The PDK used here is ASAP7 with modified .lib files: the timing, capacitance and power values were changed, while the .lef, .gds and wire RC files are unchanged. All results below are for the modified .lib, and differ from what the original PDK gives.

===== config.mk =====
export PLATFORM = asap7
export DESIGN_NAME = barreira_sequenciador
export DESIGN_NICKNAME = d
export VERILOG_FILES = /design/src/rtl/barreira_sequenciador.sv
export SDC_FILE = /design/constraint.sdc
export NUM_CORES = 1
export LEC_CHECK = 0
export ABC_CLOCK_PERIOD_IN_PS = 355
export BC_NLDM_LIB_FILES = /design/modified/asap7sc7p5t_AO_RVT_FF_nldm_211120.lib /design/modified/asap7sc7p5t_INVBUF_RVT_FF_nldm_220122.lib /design/modified/asap7sc7p5t_OA_RVT_FF_nldm_211120.lib /design/modified/asap7sc7p5t_SIMPLE_RVT_FF_nldm_211120.lib /design/modified/asap7sc7p5t_SEQ_RVT_FF_nldm_220123.lib
export BUFFER_PORTS_ARGS = -buffer_cell BUFx2_ASAP7_75t_R
export CAP_MARGIN = 10
export CORE_MARGIN = 1.5
export CORE_UTILIZATION = 50
export CORNER = BC
export DETAILED_ROUTE_END_ITERATION = 8
export GPL_TIMING_DRIVEN = 0
export HOLD_SLACK_MARGIN = 2.0
export PLACE_DENSITY = 0.73
export SETUP_SLACK_MARGIN = 15.0
export SLEW_MARGIN = 10
export SYNTH_ARGS = -nofsm -noshare
export SYNTH_HDL_FRONTEND = slang
export SYNTH_SLANG_ARGS = --single-unit

===== constraint.sdc =====
# times in ps, capacitances in fF
create_clock -name clk -period 355 [get_ports clk]
set_input_delay 17.75 -clock clk [delete_from_list [all_inputs] [get_ports clk]]
set_output_delay 17.75 -clock clk [all_outputs]
set_load 10 [all_outputs]

===== src/rtl/barreira_sequenciador.sv =====
// barreira_sequenciador
//
// Purpose:
//   Light-barrier LED sequencer. The raw objeto_perto line is brought into the
//   clk domain through a two-flop synchroniser and debounced by a small FSM
//   (LIVRE -> CONFIRMANDO -> OBSTRUIDO -> LIBERANDO -> LIVRE). Each completed
//   obstruction/release cycle bumps a passage counter and emits a one-cycle
//   pulse. With BARREIRA_ALARME_EN defined, an obstruction lasting
//   ALARME_CICLOS cycles moves the FSM to ALARME, where the LED blinks with a
//   half-period of PISCA_CICLOS cycles.
//
// Configuration macro:
//   BARREIRA_ALARME_EN - builds the ALARME state, obstruction timer and blink
//                        counter. Without it, alarme is tied to 0 and the LED
//                        stays on for the whole obstruction.
//
// Ports:
//   clk            in   system clock
//   rst_n          in   asynchronous active-low reset
//   objeto_perto   in   raw sensor (asynchronous), 1 = object present
//   limpar_cont    in   synchronous clear of contagem (wins over increment)
//   led            out  barrier LED
//   contagem       out  completed passages, wraps at 2^CONT_W
//   passagem_pulso out  one-cycle pulse per completed passage
//   alarme         out  prolonged-obstruction flag
//   estado         out  current FSM state code

module barreira_sequenciador #(
    parameter int DEBOUNCE_CICLOS = 4,
    parameter int ALARME_CICLOS   = 100,
    parameter int PISCA_CICLOS    = 8,
    parameter int CONT_W          = 8
) (
    input  logic              clk,
    input  logic              rst_n,
    input  logic              objeto_perto,
    input  logic              limpar_cont,
    output logic              led,
    output logic [CONT_W-1:0] contagem,
    output logic              passagem_pulso,
    output logic              alarme,
    output logic [2:0]        estado
);

    typedef enum logic [2:0] {
        LIVRE       = 3'd0,
        CONFIRMANDO = 3'd1,
        OBSTRUIDO   = 3'd2,
        LIBERANDO   = 3'd3,
        ALARME      = 3'd4
    } estado_t;

    localparam int DEB_W = $clog2(DEBOUNCE_CICLOS + 1);

    logic              sync1_q, sync2_q;
    logic              s_obj;
    estado_t           estado_q, estado_d;
    logic [DEB_W-1:0]  deb_q, deb_d;
    logic              led_q, led_d;
    logic              pulso_q, pulso_d;
    logic [CONT_W-1:0] cont_q, cont_d;

`ifdef BARREIRA_ALARME_EN
    localparam int TMR_W = $clog2(ALARME_CICLOS + 1);
    localparam int PSC_W = (PISCA_CICLOS > 1) ? $clog2(PISCA_CICLOS) : 1;

    logic [TMR_W-1:0]  timer_q, timer_d, timer_inc;
    logic [PSC_W-1:0]  pisca_q, pisca_d;
    logic              alarme_q, alarme_d;
`endif

    assign s_obj = sync2_q;

    // Next-state decode. Every output register is loaded from here, so outputs
    // change on the same edge that the FSM enters a state.
    always_comb begin
        estado_d = estado_q;
        deb_d    = deb_q;
        led_d    = led_q;
        pulso_d  = 1'b0;
        cont_d   = cont_q;
`ifdef BARREIRA_ALARME_EN
        timer_d   = timer_q;
        pisca_d   = pisca_q;
        // The obstruction timer saturates so a long obstruction cannot wrap it
        // back below the alarm threshold.
        timer_inc = (timer_q == TMR_W'(ALARME_CICLOS)) ? timer_q : timer_q + 1'b1;
`endif

        case (estado_q)
            LIVRE: begin
                led_d = 1'b0;
                if (s_obj) begin
                    estado_d = CONFIRMANDO;
                    deb_d    = DEB_W'(1);
                end
            end

            CONFIRMANDO: begin
                led_d = 1'b0;
                if (!s_obj) begin
                    estado_d = LIVRE;
                end else if (deb_q == DEB_W'(DEBOUNCE_CICLOS)) begin
                    estado_d = OBSTRUIDO;
                    led_d    = 1'b1;
`ifdef BARREIRA_ALARME_EN
                    timer_d  = '0;
`endif
                end else begin
                    deb_d = deb_q + 1'b1;
                end
            end

            OBSTRUIDO: begin
                led_d = 1'b1;
`ifdef BARREIRA_ALARME_EN
                timer_d = timer_inc;
                // The alarm threshold wins over a release seen on the same cycle.
                if (timer_inc == TMR_W'(ALARME_CICLOS)) begin
                    estado_d = ALARME;
                    pisca_d  = '0;
                end else if (!s_obj) begin
                    estado_d = LIBERANDO;
                    deb_d    = DEB_W'(1);
                end
`else
                if (!s_obj) begin
                    estado_d = LIBERANDO;
                    deb_d    = DEB_W'(1);
                end
`endif
            end

            LIBERANDO: begin
`ifdef BARREIRA_ALARME_EN
                // Timer keeps running and is not cleared on re-obstruction, so
                // a dropout after the alarm goes straight back to ALARME.
                timer_d = timer_inc;
`endif
                if (s_obj) begin
                    estado_d = OBSTRUIDO;
                    led_d    = 1'b1;
                end else if (deb_q == DEB_W'(DEBOUNCE_CICLOS)) begin
                    estado_d = LIVRE;
                    led_d    = 1'b0;
                    pulso_d  = 1'b1;
                    cont_d   = cont_q + 1'b1;
                end else begin
                    deb_d = deb_q + 1'b1;
                end
            end

`ifdef BARREIRA_ALARME_EN
            ALARME: begin
                if (!s_obj) begin
                    estado_d = LIBERANDO;
                    deb_d    = DEB_W'(1);
                end else if (pisca_q == PSC_W'(PISCA_CICLOS - 1)) begin
                    led_d   = ~led_q;
                    pisca_d = '0;
                end else begin
                    pisca_d = pisca_q + 1'b1;
                end
            end
`endif

            default: begin
                estado_d = LIVRE;
                led_d    = 1'b0;
            end
        endcase

        // Clear has priority over a simultaneous increment; the pulse still fires.
        if (limpar_cont) begin
            cont_d = '0;
        end

`ifdef BARREIRA_ALARME_EN
        alarme_d = (estado_d == ALARME);
`endif
    end

    // Synchroniser, FSM state and all registered outputs.
    always_ff @(posedge clk or negedge rst_n) begin
        if (!rst_n) begin
            sync1_q  <= 1'b0;
            sync2_q  <= 1'b0;
            estado_q <= LIVRE;
            deb_q    <= '0;
            led_q    <= 1'b0;
            pulso_q  <= 1'b0;
            cont_q   <= '0;
`ifdef BARREIRA_ALARME_EN
            timer_q  <= '0;
            pisca_q  <= '0;
            alarme_q <= 1'b0;
`endif
        end else begin
            sync1_q  <= objeto_perto;
            sync2_q  <= sync1_q;
            estado_q <= estado_d;
            deb_q    <= deb_d;
            led_q    <= led_d;
            pulso_q  <= pulso_d;
            cont_q   <= cont_d;
`ifdef BARREIRA_ALARME_EN
            timer_q  <= timer_d;
            pisca_q  <= pisca_d;
            alarme_q <= alarme_d;
`endif
        end
    end

    assign led            = led_q;
    assign contagem       = cont_q;
    assign passagem_pulso = pulso_q;
    assign estado         = estado_q;
`ifdef BARREIRA_ALARME_EN
    assign alarme         = alarme_q;
`else
    assign alarme         = 1'b0;
`endif

endmodule

===== asap7_excerpts/config.mk =====
# Excerpt of asap7/config.mk
# A value set with ?= is a default, which the design's own settings replace.
export DONT_USE_CELLS          = *x1p*_ASAP7* *xp*_ASAP7*
export DONT_USE_CELLS          += SDF* ICG*
export IO_PLACER_H             ?= M4
export IO_PLACER_V             ?= M5
export PLACE_DENSITY ?= 0.60
export MIN_ROUTING_LAYER       ?= M2
export MIN_CLK_ROUTING_LAYER   ?= M4
export MAX_ROUTING_LAYER       ?= M7

===== asap7_excerpts/tech.lef =====
# Excerpt of asap7/lef/asap7_tech_1x_201209.lef
LAYER M1
  TYPE ROUTING ;
  DIRECTION VERTICAL ;
  PITCH 0.036 ;
  WIDTH 0.018 ;
END M1
LAYER M2
  TYPE ROUTING ;
  DIRECTION HORIZONTAL ;
  WIDTH 0.018 ;
  PITCH 0.045 0.036 ;
END M2
LAYER M3
  TYPE ROUTING ;
  DIRECTION VERTICAL ;
  PITCH 0.036 ;
  WIDTH 0.018 ;
END M3
LAYER M4
  TYPE ROUTING ;
  DIRECTION HORIZONTAL ;
  PITCH 0.048 ;
  WIDTH 0.024 ;
END M4
LAYER M5
  TYPE ROUTING ;
  DIRECTION VERTICAL ;
  PITCH 0.048 ;
  WIDTH 0.024 ;
END M5
LAYER M6
  TYPE ROUTING ;
  DIRECTION HORIZONTAL ;
  PITCH 0.064 ;
  WIDTH 0.032 ;
END M6
LAYER M7
  TYPE ROUTING ;
  DIRECTION VERTICAL ;
  PITCH 0.064 ;
  WIDTH 0.032 ;
  TYPE ROUTING ;
  DIRECTION VERTICAL ;
END M7
# Excerpt of asap7/lef/asap7sc7p5t_28_R_1x_220121a.lef
SITE asap7sc7p5t
  CLASS CORE ;
  SIZE 0.054 BY 0.270 ;
END asap7sc7p5t

===== asap7_excerpts/setRC.tcl =====
# Excerpt of asap7/setRC.tcl
# kohm/um and fF/um, for estimates until the routed wires are extracted.
set_layer_rc -layer M2 -resistance 4.62311E-02 -capacitance 1.84542E-01
set_layer_rc -layer M3 -resistance 3.63251E-02 -capacitance 1.53955E-01
set_layer_rc -layer M4 -resistance 2.03083E-02 -capacitance 1.89434E-01
set_layer_rc -layer M5 -resistance 1.93005E-02 -capacitance 1.71593E-01
set_layer_rc -layer M6 -resistance 1.18619E-02 -capacitance 1.76146E-01
set_layer_rc -layer M7 -resistance 1.25311E-02 -capacitance 1.47030E-01
set_wire_rc -signal -resistance 3.23151E-02 -capacitance 1.73323E-01
set_wire_rc -clock -resistance 5.13971E-02 -capacitance 1.44549E-01

===== asap7_excerpts/modified/cells.lib =====
/* modified .lib: these are not the original PDK's values */
/* An excerpt, not the whole library; the values are the modified ones that the flow read. It holds,
   for a selection of cell families, the type with the most instances after synthesis. Some cells of
   the worst setup path after synthesis are included. Some of that path's arcs have their delay
   table, with only the index points near the path's slews and loads. Further tables are examples,
   with their first few index points only. Units and nominal conditions, the same in each file, are
   given once. Other cells, attributes and tables are omitted. */
/* /design/modified/asap7sc7p5t_AO_RVT_FF_nldm_211120.lib (modified) */
library (asap7sc7p5t_AO_RVT_FF_nldm_211120) {
  delay_model : table_lookup;
  capacitive_load_unit (1,ff);
  leakage_power_unit : "1pW";
  time_unit : "1ps";
  voltage_unit : "1V";
  nom_voltage : 0.77;
  lu_table_template (delay_template_7x7_x1) {
    variable_1 : input_net_transition;
    variable_2 : total_output_net_capacitance;
  }
  power_lut_template (power_template_7x7_x1) {
    variable_1 : input_transition_time;
    variable_2 : total_output_net_capacitance;
  }
  cell (AO21x1_ASAP7_75t_R) {
    area : 0.08748;
    leakage_power () {
      value : 66.4322;
    }
    pin (Y) {
      direction : output;
      function : "(A1 * A2) + (B)";
      timing () {
        related_pin : "A1";
        timing_sense : positive_unate;
        timing_type : combinational;
        cell_rise (delay_template_7x7_x1) {
          index_1 ("5, 10, 20");
          index_2 ("0.72, 1.44, 2.88");
          values ( \
            "9.47523, 11.2232, 14.3541", \
            "10.1499, 11.9007, 15.0275", \
            "11.2669, 13.0498, 16.2098" \
          );
        }
      }
      internal_power () {
        related_pin : "B";
        when : "(!A1 * !A2)";
        rise_power (power_template_7x7_x1) {
          index_1 ("5, 10");
          index_2 ("0.72, 1.44");
          values ( \
            "0.237915, 0.249108", \
            "0.226492, 0.235702" \
          );
        }
      }
    }
    pin (A1) {
      direction : input;
      capacitance : 0.644808;
      rise_capacitance : 0.644808;
      fall_capacitance : 0.636061;
    }
    pin (A2) {
      direction : input;
      capacitance : 0.65954;
      rise_capacitance : 0.65954;
      fall_capacitance : 0.659361;
    }
    pin (B) {
      direction : input;
      capacitance : 0.659842;
      rise_capacitance : 0.651891;
      fall_capacitance : 0.659842;
    }
  }
}
/* /design/modified/asap7sc7p5t_INVBUF_RVT_FF_nldm_220122.lib (modified) */
library (asap7sc7p5t_INVBUF_RVT_FF_nldm_211120) {
  lu_table_template (delay_template_7x7_x1) {
    variable_1 : input_net_transition;
    variable_2 : total_output_net_capacitance;
  }
  power_lut_template (power_template_7x7_x1) {
    variable_1 : input_transition_time;
    variable_2 : total_output_net_capacitance;
  }
  cell (BUFx2_ASAP7_75t_R) {
    area : 0.0729;
    leakage_power () {
      value : 82.6297;
    }
    pin (Y) {
      direction : output;
      function : "A";
      timing () {
        related_pin : "A";
        timing_sense : positive_unate;
        timing_type : combinational;
        cell_rise (delay_template_7x7_x1) {
          index_1 ("5, 10");
          index_2 ("1.44, 2.88");
          values ( \
            "9.49642, 11.2079", \
            "10.6375, 12.3446" \
          );
        }
      }
    }
    pin (A) {
      direction : input;
      capacitance : 0.773236;
      rise_capacitance : 0.773236;
      fall_capacitance : 0.772786;
    }
  }
  cell (INVx1_ASAP7_75t_R) {
    area : 0.04374;
    leakage_power () {
      value : 27.0714;
    }
    pin (Y) {
      direction : output;
      function : "!A";
      internal_power () {
        related_pin : "A";
        rise_power (power_template_7x7_x1) {
          index_1 ("5, 10, 20");
          index_2 ("0.72, 1.44");
          values ( \
            "0.165481, 0.17043", \
            "0.15933, 0.162308", \
            "0.161478, 0.162642" \
          );
        }
      }
    }
    pin (A) {
      direction : input;
      capacitance : 0.683716;
      rise_capacitance : 0.683678;
      fall_capacitance : 0.683716;
    }
  }
  cell (INVx2_ASAP7_75t_R) {
    area : 0.05832;
    pin (Y) {
      direction : output;
      function : "!A";
      timing () {
        related_pin : "A";
        timing_sense : negative_unate;
        timing_type : combinational;
        cell_rise (delay_template_7x7_x1) {
          index_1 ("40, 80");
          index_2 ("5.76, 11.52, 23.04");
          values ( \
            "22.2181, 31.8606, 47.9899", \
            "29.8548, 42.9004, 62.4161" \
          );
        }
      }
    }
    pin (A) {
      direction : input;
      capacitance : 1.32045;
      rise_capacitance : 1.31949;
      fall_capacitance : 1.32045;
    }
  }
}
/* /design/modified/asap7sc7p5t_OA_RVT_FF_nldm_211120.lib (modified) */
library (asap7sc7p5t_OA_RVT_FF_nldm_211120) {
  lu_table_template (delay_template_7x7_x1) {
    variable_1 : input_net_transition;
    variable_2 : total_output_net_capacitance;
  }
  cell (OA211x2_ASAP7_75t_R) {
    area : 0.11664;
    pin (Y) {
      direction : output;
      function : "(A1 * B * C) + (A2 * B * C)";
      timing () {
        related_pin : "A2";
        timing_sense : positive_unate;
        timing_type : combinational;
        cell_rise (delay_template_7x7_x1) {
          index_1 ("10, 20");
          index_2 ("1.44, 2.88, 5.76");
          values ( \
            "20.9174, 23.8926, 28.8628", \
            "23.8631, 26.8182, 31.7534" \
          );
        }
      }
    }
    pin (A1) {
      direction : input;
      capacitance : 0.773867;
      rise_capacitance : 0.767394;
      fall_capacitance : 0.773867;
    }
    pin (A2) {
      direction : input;
      capacitance : 0.815699;
      rise_capacitance : 0.815196;
      fall_capacitance : 0.815699;
    }
    pin (B) {
      direction : input;
      capacitance : 0.624934;
      rise_capacitance : 0.624934;
      fall_capacitance : 0.615316;
    }
    pin (C) {
      direction : input;
      capacitance : 0.639583;
      rise_capacitance : 0.639583;
      fall_capacitance : 0.627973;
    }
  }
  cell (OA21x2_ASAP7_75t_R) {
    area : 0.10206;
    leakage_power () {
      value : 152.727;
    }
    pin (Y) {
      direction : output;
      function : "(A1 * B) + (A2 * B)";
    }
    pin (A1) {
      direction : input;
      capacitance : 0.884251;
      rise_capacitance : 0.872472;
      fall_capacitance : 0.884251;
    }
    pin (A2) {
      direction : input;
      capacitance : 0.927341;
      rise_capacitance : 0.927341;
      fall_capacitance : 0.927242;
    }
    pin (B) {
      direction : input;
      capacitance : 0.909939;
      rise_capacitance : 0.909939;
      fall_capacitance : 0.89983;
    }
  }
}
/* /design/modified/asap7sc7p5t_SIMPLE_RVT_FF_nldm_211120.lib (modified) */
library (asap7sc7p5t_SIMPLE_RVT_FF_nldm_250407) {
  lu_table_template (delay_template_7x7) {
    variable_1 : input_net_transition;
    variable_2 : total_output_net_capacitance;
  }
  cell (AND2x2_ASAP7_75t_R) {
    area : 0.08748;
    pin (Y) {
      direction : output;
      function : "(A * B)";
      timing () {
        related_pin : "B";
        timing_sense : positive_unate;
        timing_type : combinational;
        cell_rise (delay_template_7x7) {
          index_1 ("40, 80, 160");
          index_2 ("5.76, 11.52, 23.04");
          values ( \
            "32.0675, 40.9085, 57.8071", \
            "37.201, 46.0056, 62.9661", \
            "43.5954, 52.4213, 69.2022" \
          );
        }
      }
    }
    pin (A) {
      direction : input;
      capacitance : 0.820014;
      rise_capacitance : 0.820014;
      fall_capacitance : 0.803642;
    }
    pin (B) {
      direction : input;
      capacitance : 0.836666;
      rise_capacitance : 0.835402;
      fall_capacitance : 0.836666;
    }
  }
  cell (AND5x1_ASAP7_75t_R) {
    area : 0.11664;
    cell_leakage_power : 87.0515;
    leakage_power () {
      value : 87.0515;
    }
    pin (Y) {
      direction : output;
      function : "(A * B * C * D * E)";
    }
    pin (A) {
      direction : input;
      capacitance : 0.820382;
      rise_capacitance : 0.817675;
      fall_capacitance : 0.820382;
    }
    pin (B) {
      direction : input;
      capacitance : 0.755507;
      rise_capacitance : 0.755507;
      fall_capacitance : 0.740817;
    }
    pin (C) {
      direction : input;
      capacitance : 0.753458;
      rise_capacitance : 0.753458;
      fall_capacitance : 0.737458;
    }
    pin (D) {
      direction : input;
      capacitance : 0.752991;
      rise_capacitance : 0.752991;
      fall_capacitance : 0.736114;
    }
    pin (E) {
      direction : input;
      capacitance : 0.812587;
      rise_capacitance : 0.812587;
      fall_capacitance : 0.794451;
    }
  }
  cell (AND5x2_ASAP7_75t_R) {
    area : 0.2916;
    pin (Y) {
      direction : output;
      function : "(A * B * C * D * E)";
      timing () {
        related_pin : "D";
        timing_sense : positive_unate;
        timing_type : combinational;
        cell_rise (delay_template_7x7) {
          index_1 ("10, 20, 40, 80");
          index_2 ("5.76, 11.52, 23.04");
          values ( \
            "40.3926, 50.3708, 68.1724", \
            "42.1431, 52.1245, 69.9281", \
            "44.7976, 54.8427, 72.6299", \
            "48.2203, 58.4338, 76.466" \
          );
        }
      }
    }
    pin (A) {
      direction : input;
      capacitance : 1.57561;
      rise_capacitance : 1.57076;
      fall_capacitance : 1.57561;
    }
    pin (B) {
      direction : input;
      capacitance : 1.50597;
      rise_capacitance : 1.50597;
      fall_capacitance : 1.46101;
    }
    pin (C) {
      direction : input;
      capacitance : 1.55207;
      rise_capacitance : 1.55207;
      fall_capacitance : 1.50671;
    }
    pin (D) {
      direction : input;
      capacitance : 1.50378;
      rise_capacitance : 1.50378;
      fall_capacitance : 1.45326;
    }
    pin (E) {
      direction : input;
      capacitance : 1.48679;
      rise_capacitance : 1.48679;
      fall_capacitance : 1.43621;
    }
  }
  cell (NAND2x1_ASAP7_75t_R) {
    area : 0.08748;
    cell_leakage_power : 68.6414;
    leakage_power () {
      value : 68.6414;
    }
    pin (Y) {
      direction : output;
      function : "(!A) + (!B)";
      timing () {
        related_pin : "A";
        timing_sense : negative_unate;
        timing_type : combinational;
        cell_rise (delay_template_7x7) {
          index_1 ("5, 10");
          index_2 ("0.72, 1.44, 2.88");
          values ( \
            "8.53043, 10.7329, 15.0142", \
            "10.3334, 12.549, 16.8595" \
          );
        }
      }
    }
    pin (A) {
      direction : input;
      capacitance : 1.34872;
      rise_capacitance : 1.34872;
      fall_capacitance : 1.30664;
    }
    pin (B) {
      direction : input;
      capacitance : 1.35069;
      rise_capacitance : 1.34868;
      fall_capacitance : 1.35069;
    }
  }
  cell (NOR2x1_ASAP7_75t_R) {
    area : 0.08748;
    cell_leakage_power : 46.3316;
    leakage_power () {
      value : 46.3316;
    }
    pin (Y) {
      direction : output;
      function : "(!A * !B)";
      timing () {
        related_pin : "A";
        timing_sense : negative_unate;
        timing_type : combinational;
        cell_rise (delay_template_7x7) {
          index_1 ("5, 10, 20");
          index_2 ("0.72, 1.44, 2.88");
          values ( \
            "5.28561, 6.75721, 9.63547", \
            "6.23502, 7.75359, 10.6463", \
            "7.45817, 9.26872, 12.4829" \
          );
        }
      }
    }
    pin (A) {
      direction : input;
      capacitance : 1.31822;
      rise_capacitance : 1.27383;
      fall_capacitance : 1.31822;
    }
    pin (B) {
      direction : input;
      capacitance : 1.33607;
      rise_capacitance : 1.33607;
      fall_capacitance : 1.3337;
    }
  }
  cell (OR3x1_ASAP7_75t_R) {
    area : 0.08748;
    cell_leakage_power : 64.798;
    leakage_power () {
      value : 64.798;
    }
    pin (Y) {
      direction : output;
      function : "(A) + (B) + (C)";
      timing () {
        related_pin : "A";
        timing_sense : positive_unate;
        timing_type : combinational;
        cell_rise (delay_template_7x7) {
          index_1 ("5, 10");
          index_2 ("0.72, 1.44");
          values ( \
            "7.18958, 8.68759", \
            "8.20238, 9.70229" \
          );
        }
      }
    }
    pin (A) {
      direction : input;
      capacitance : 0.804045;
      rise_capacitance : 0.804045;
      fall_capacitance : 0.802534;
    }
    pin (B) {
      direction : input;
      capacitance : 0.75422;
      rise_capacitance : 0.739796;
      fall_capacitance : 0.75422;
    }
    pin (C) {
      direction : input;
      capacitance : 0.79491;
      rise_capacitance : 0.77879;
      fall_capacitance : 0.79491;
    }
  }
  cell (TIEHIx1_ASAP7_75t_R) {
    area : 0.04374;
    cell_leakage_power : 0.700525;
    leakage_power () {
      value : 0.700525;
    }
    pin (H) {
      direction : output;
      function : "1";
    }
  }
  cell (XNOR2x2_ASAP7_75t_R) {
    area : 0.16038;
    cell_leakage_power : 163.627;
    leakage_power () {
      value : 163.627;
    }
    pin (Y) {
      direction : output;
      function : "(A * B) + (!A * !B)";
      timing () {
        related_pin : "A";
        timing_sense : non_unate;
        timing_type : combinational;
        cell_rise (delay_template_7x7) {
          index_1 ("5, 10");
          index_2 ("1.44, 2.88, 5.76");
          values ( \
            "21.7721, 24.1528, 28.4272", \
            "22.9852, 25.3717, 29.6417" \
          );
        }
      }
    }
    pin (A) {
      direction : input;
      capacitance : 1.24458;
      rise_capacitance : 1.2372;
      fall_capacitance : 1.24458;
    }
    pin (B) {
      direction : input;
      capacitance : 1.16649;
      rise_capacitance : 1.16649;
      fall_capacitance : 1.05595;
    }
  }
}
/* /design/modified/asap7sc7p5t_SEQ_RVT_FF_nldm_220123.lib (modified) */
library (asap7sc7p5t_SEQ_RVT_FF_nldm_220123) {
  lu_table_template (delay_template_7x7) {
    variable_1 : input_net_transition;
    variable_2 : total_output_net_capacitance;
  }
  power_lut_template (passive_power_template_7x1) {
    variable_1 : input_transition_time;
  }
  cell (DFFASRHQNx1_ASAP7_75t_R) {
    area : 0.37908;
    leakage_power () {
      value : 289.82;
    }
    pin (QN) {
      direction : output;
      function : "IQN";
      timing () {
        related_pin : "CLK";
        timing_sense : non_unate;
        timing_type : rising_edge;
        cell_fall (delay_template_7x7) {
          index_1 ("5, 10");
          index_2 ("2.88, 5.76, 11.52, 23.04");
          values ( \
            "48.6269, 58.6455, 74.8027, 103.645", \
            "50.2263, 60.2419, 76.3985, 105.216" \
          );
        }
      }
    }
    pin (CLK) {
      direction : input;
      capacitance : 0.633972;
      rise_capacitance : 0.633972;
      fall_capacitance : 0.633727;
      internal_power () {
        when : "(!D * !RESETN * !SETN * !QN)";
        rise_power (passive_power_template_7x1) {
          index_1 ("5, 10");
          values ( \
            "0.672345, 0.662617" \
          );
        }
      }
    }
    pin (D) {
      direction : input;
      capacitance : 0.785521;
      rise_capacitance : 0.785521;
      fall_capacitance : 0.781844;
    }
    pin (RESETN) {
      direction : input;
      capacitance : 1.01167;
      rise_capacitance : 1.01167;
      fall_capacitance : 1.00838;
    }
    pin (SETN) {
      direction : input;
      capacitance : 1.46722;
      rise_capacitance : 1.46426;
      fall_capacitance : 1.46722;
    }
    ff (IQN,IQNN) {
      clear : "!SETN";
      clocked_on : "CLK";
      next_state : "!D";
      preset : "!RESETN";
    }
  }
}

(results with the modified .lib)
# Use of the excerpt's cells after synthesis
synth_cells_by_type:
  columns: ["lib_cell", "count", "area_um2"]
  rows:
  - ["DFFASRHQNx1", 17, 6.444]
  - ["INVx1", 14, 0.612]
  - ["AO21x1", 7, 0.612]
  - ["OA21x2", 6, 0.612]
  - ["AND5x1", 5, 0.583]
  - ["OR3x1", 5, 0.437]
  - ["NOR2x1", 4, 0.350]
  - ["AND2x2", 3, 0.262]
  - ["BUFx2", 3, 0.219]
  - ["INVx2", 3, 0.175]
  - ["OA211x2", 2, 0.233]
  - ["NAND2x1", 2, 0.175]
  - ["AND5x2", 1, 0.292]
  - ["XNOR2x2", 1, 0.160]
  - ["TIEHIx1", 1, 0.044]
  - ["types not in the excerpt (14)", 20, 2.493]
  - ["total", 94, 13.705]

# Slew, load and delay along the worst setup path after synthesis
# OpenSTA, ideal clock, no wires.
synth_launch:
  path_kind: "register -> register"
  launch_clock_arrival_ps: 0.0
synth_path_arcs:
  columns: ["lib_cell", "pins", "edge_in_out", "input_slew_ps", "fanout", "output_load_fF", "arc_delay_ps", "out_arrival_ps"]
  rows:
  - ["DFFASRHQNx1", "CLK->QN", "rise->fall", 0.0, 6, 6.98, 60.5, 60.5]
  - ["INVx2", "A->Y", "fall->rise", 47.9, 3, 12.18, 35.0, 95.5]
  - ["AND2x2", "B->Y", "rise->rise", 47.2, 8, 7.41, 35.5, 131.0]
  - ["AND5x2", "D->Y", "rise->rise", 29.1, 1, 0.82, 34.8, 165.8]
  - ["OA211x2", "A2->Y", "rise->rise", 12.2, 1, 0.79, 20.2, 186.0]
synth_capture:
  arrival_ps: 186.0
  t_required_ps: 339.4
  setup_slack_ps: 153.5

(results with the modified .lib)
==> results.ini <==
[outcome]
status=completed

[cells_and_area]
fillers=128
diodes=0
nNetsFinal=142
area_growth_pct=26.7
drive_above_1_share_pct=38.0
final_util_pct=68.9
fin_cells=173

[clocking]
clock_sinks=17
cts_resized=0
clock_latency_ps=26
htree_num_levels=1
cts.reportedPaths.clkPinSlew_ps=19
cts_inserted_buffers=3
clockRootBuffer=BUFx2
ctsLongestPathBuffers=2
tritoncts=done

[logic_synthesis]
synthTopCellsByArea=DFFASRHQNx1 (47%), AO21x1 (4.5%), INVx1 (4.5%)
yosys-top-cells-count=DFFASRHQNx1 (17), INVx1 (14), AO21x1 (7), OA21x2 (6)
synth_cell_type_count=29
netlist_instances=94
synth-seq-area-share_pct=47.0
synthArstFlopShare_pct=100
ys_ff_latch=17
syn_area_per_cell_um2=0.146
ys_warn_count=1
synth_flop_cell=DFFASRHQNx1
synth_top_cell_by_area=DFFASRHQNx1
syn_area_um2=13.7
synthDominantCellAreaShare_pct=47.0
yosysMostFrequentCell=DFFASRHQNx1

[global_routing]
grt_pass1_vias=928
grt_max_degree=18
grt_overflow=0
grt_first_pass_wirelength_um=395
grt_use_total_pct=4.48

[sta]
max-slew-margin-rel_pct=81.4
fmax_ghz=5.25
fin_crit_ps=190
fin_skew_ps=2.36
finalHoldViolCount=0
fin_crit_sh_pct=53.6
maxSlewViolCount=0
hold_slack_ps=7.71
rsz0062_at_grt=no
worstMarginPinSlew_ps=59.5
fin_tns_setup_ps=0
finalSetupViolations=0

[worst_setup_path]
arrival_ps=203
cp-end-kind=register
startpoint=deb_q[2]
cp-start-kind=register
crit_required_ps=367
critical_path_peak_fanout=8
path_class=reg -> reg
r2r-start=deb_q[2]

[floorplan]
chipWidth_um=8.24
start_util_pct=54.4
io_pins=18
dieArea_um2=67.8
fp.dieH_um=8.24
coreArea_um2=25.2
row_count=18

[pwr]
p_leak_nw=9.15
power.density_mw_per_mm2=20000
vdd_drop_max_uv=9880

[routing]
drc=0
route.m4.wl_um=21
wirelength_um=243
wl_m3_um=118
drt-initial-drc-count=16
m2_length_um=93
viasPerCell=5.96
drtAntennaViolNets=0
wl_per_cell_um=1.40
dr.pass1.iters=2
num_vias=1031

[place]
io_buffers=15
dp_hpwl_um=188
placed_cells=162
place.gp.congestion=0.501

[min_path]
min_path_type=in -> async

[job]
cap_violations=0

-- worst paths after layout --
kind                          endpoint  slack [ps]  cells after the start
setup / recovery           contagem[4]         165                      4
hold / removal             contagem[1]           8                      3
setup reg to reg           contagem[4]         165                      4
hold reg to reg                  s_obj          35                      1
max in group asynchronous     deb_q[2]         334                      3
min in group clk           contagem[5]          10                      4
-- per-layer routing --
layer | up-vias | track usage, % | share of wire (%)
M4 | 15 | 1.76 | 8.6
M2 | 565 | 9.97 | 38
M5 | 0 | 1.72 | 4.1
M7 | - | 0 | 0
M6 | 0 | 0 | 0
M1 | 394 | - | -
M3 | 57 | 8.51 | 49
-- layout make-up --
class,instances,area (um^2),share of cell area (%)
sequential,17,6.44,37.1
multi-input combinational,54,6.05,34.8
clock buffer,3,0.219,1.26
tie,19,0.831,4.79
tap,36,1.05,6.05
timing repair buffer,22,1.60,9.24
inverter,18,0.904,5.21
buffer,3,0.219,1.26
clock inverter,1,0.0437,0.252
-- what timing repair did --
action	in CTS	in global routing
hold endpoints to repair	19	1
hold buffers	6	1
setup buffers	0	0
setup endpoints to repair	0	0
-- registers in the layout, indices dropped and copies added (netlist names) --
register        cells
passagem_pulso      1
estado              2
contagem            8
deb_q               3
s_obj               1
sync1_q             1
led                 1
-- worst max-delay path, stage by stage, from the launching register on --
cell         delay, ps
DFFASRHQNx1         55
INVx1               20
AND4x2              46
AND5x2              35
OA211x2             20
-- power breakdown --
| part | total (mW) | internal [mW] | leakage (nW) | switching [mW] |
|---|---|---|---|---|
| Combinational | 0.142 | 0.0699 | 6.25 | 0.0717 |
| Sequential | 0.161 | 0.139 | 2.76 | 0.0220 |
| Clock | 0.0445 | 0.0180 | 0.137 | 0.0265 |
-- cell usage in the layout, fill, tap and decap left out, types with 4 or more instances in the layout --
master       netlist  layout
AND5x1             5       5
AO21x1             7       7
TIEHIx1            1      17
NOR2x1             4       4
OA21x2             6       6
OR3x1              5       5
DFFASRHQNx1       17      17
BUFx2              3      28
INVx1             14      15
-- logic make-up (layout without fill, tap and decap cells) --
logic type | count (synthesis) | after routing | synth area share (%)
other | 2 | 19 | 0.638
AO/OA/AOI/OAI | 20 | 20 | 17.7
flip-flops | 17 | 17 | 47.0
AND/OR/NAND/NOR | 32 | 32 | 24.1
XOR/XNOR | 2 | 2 | 2.34
buffers and inverters | 21 | 47 | 8.19
-- per-stage QoR --
step                setup WS (ps)  instance area, um^2  power, mW
floorplan                     153                 14.4      0.283
CTS                           164                 17.3      0.348
global route                  161                 17.4      0.356
global placement              168                 16.6      0.303
finish                        165                 17.4      0.347
detailed placement            167                 16.6      0.304
No activity file was read; power rests on OpenSTA's default activity.
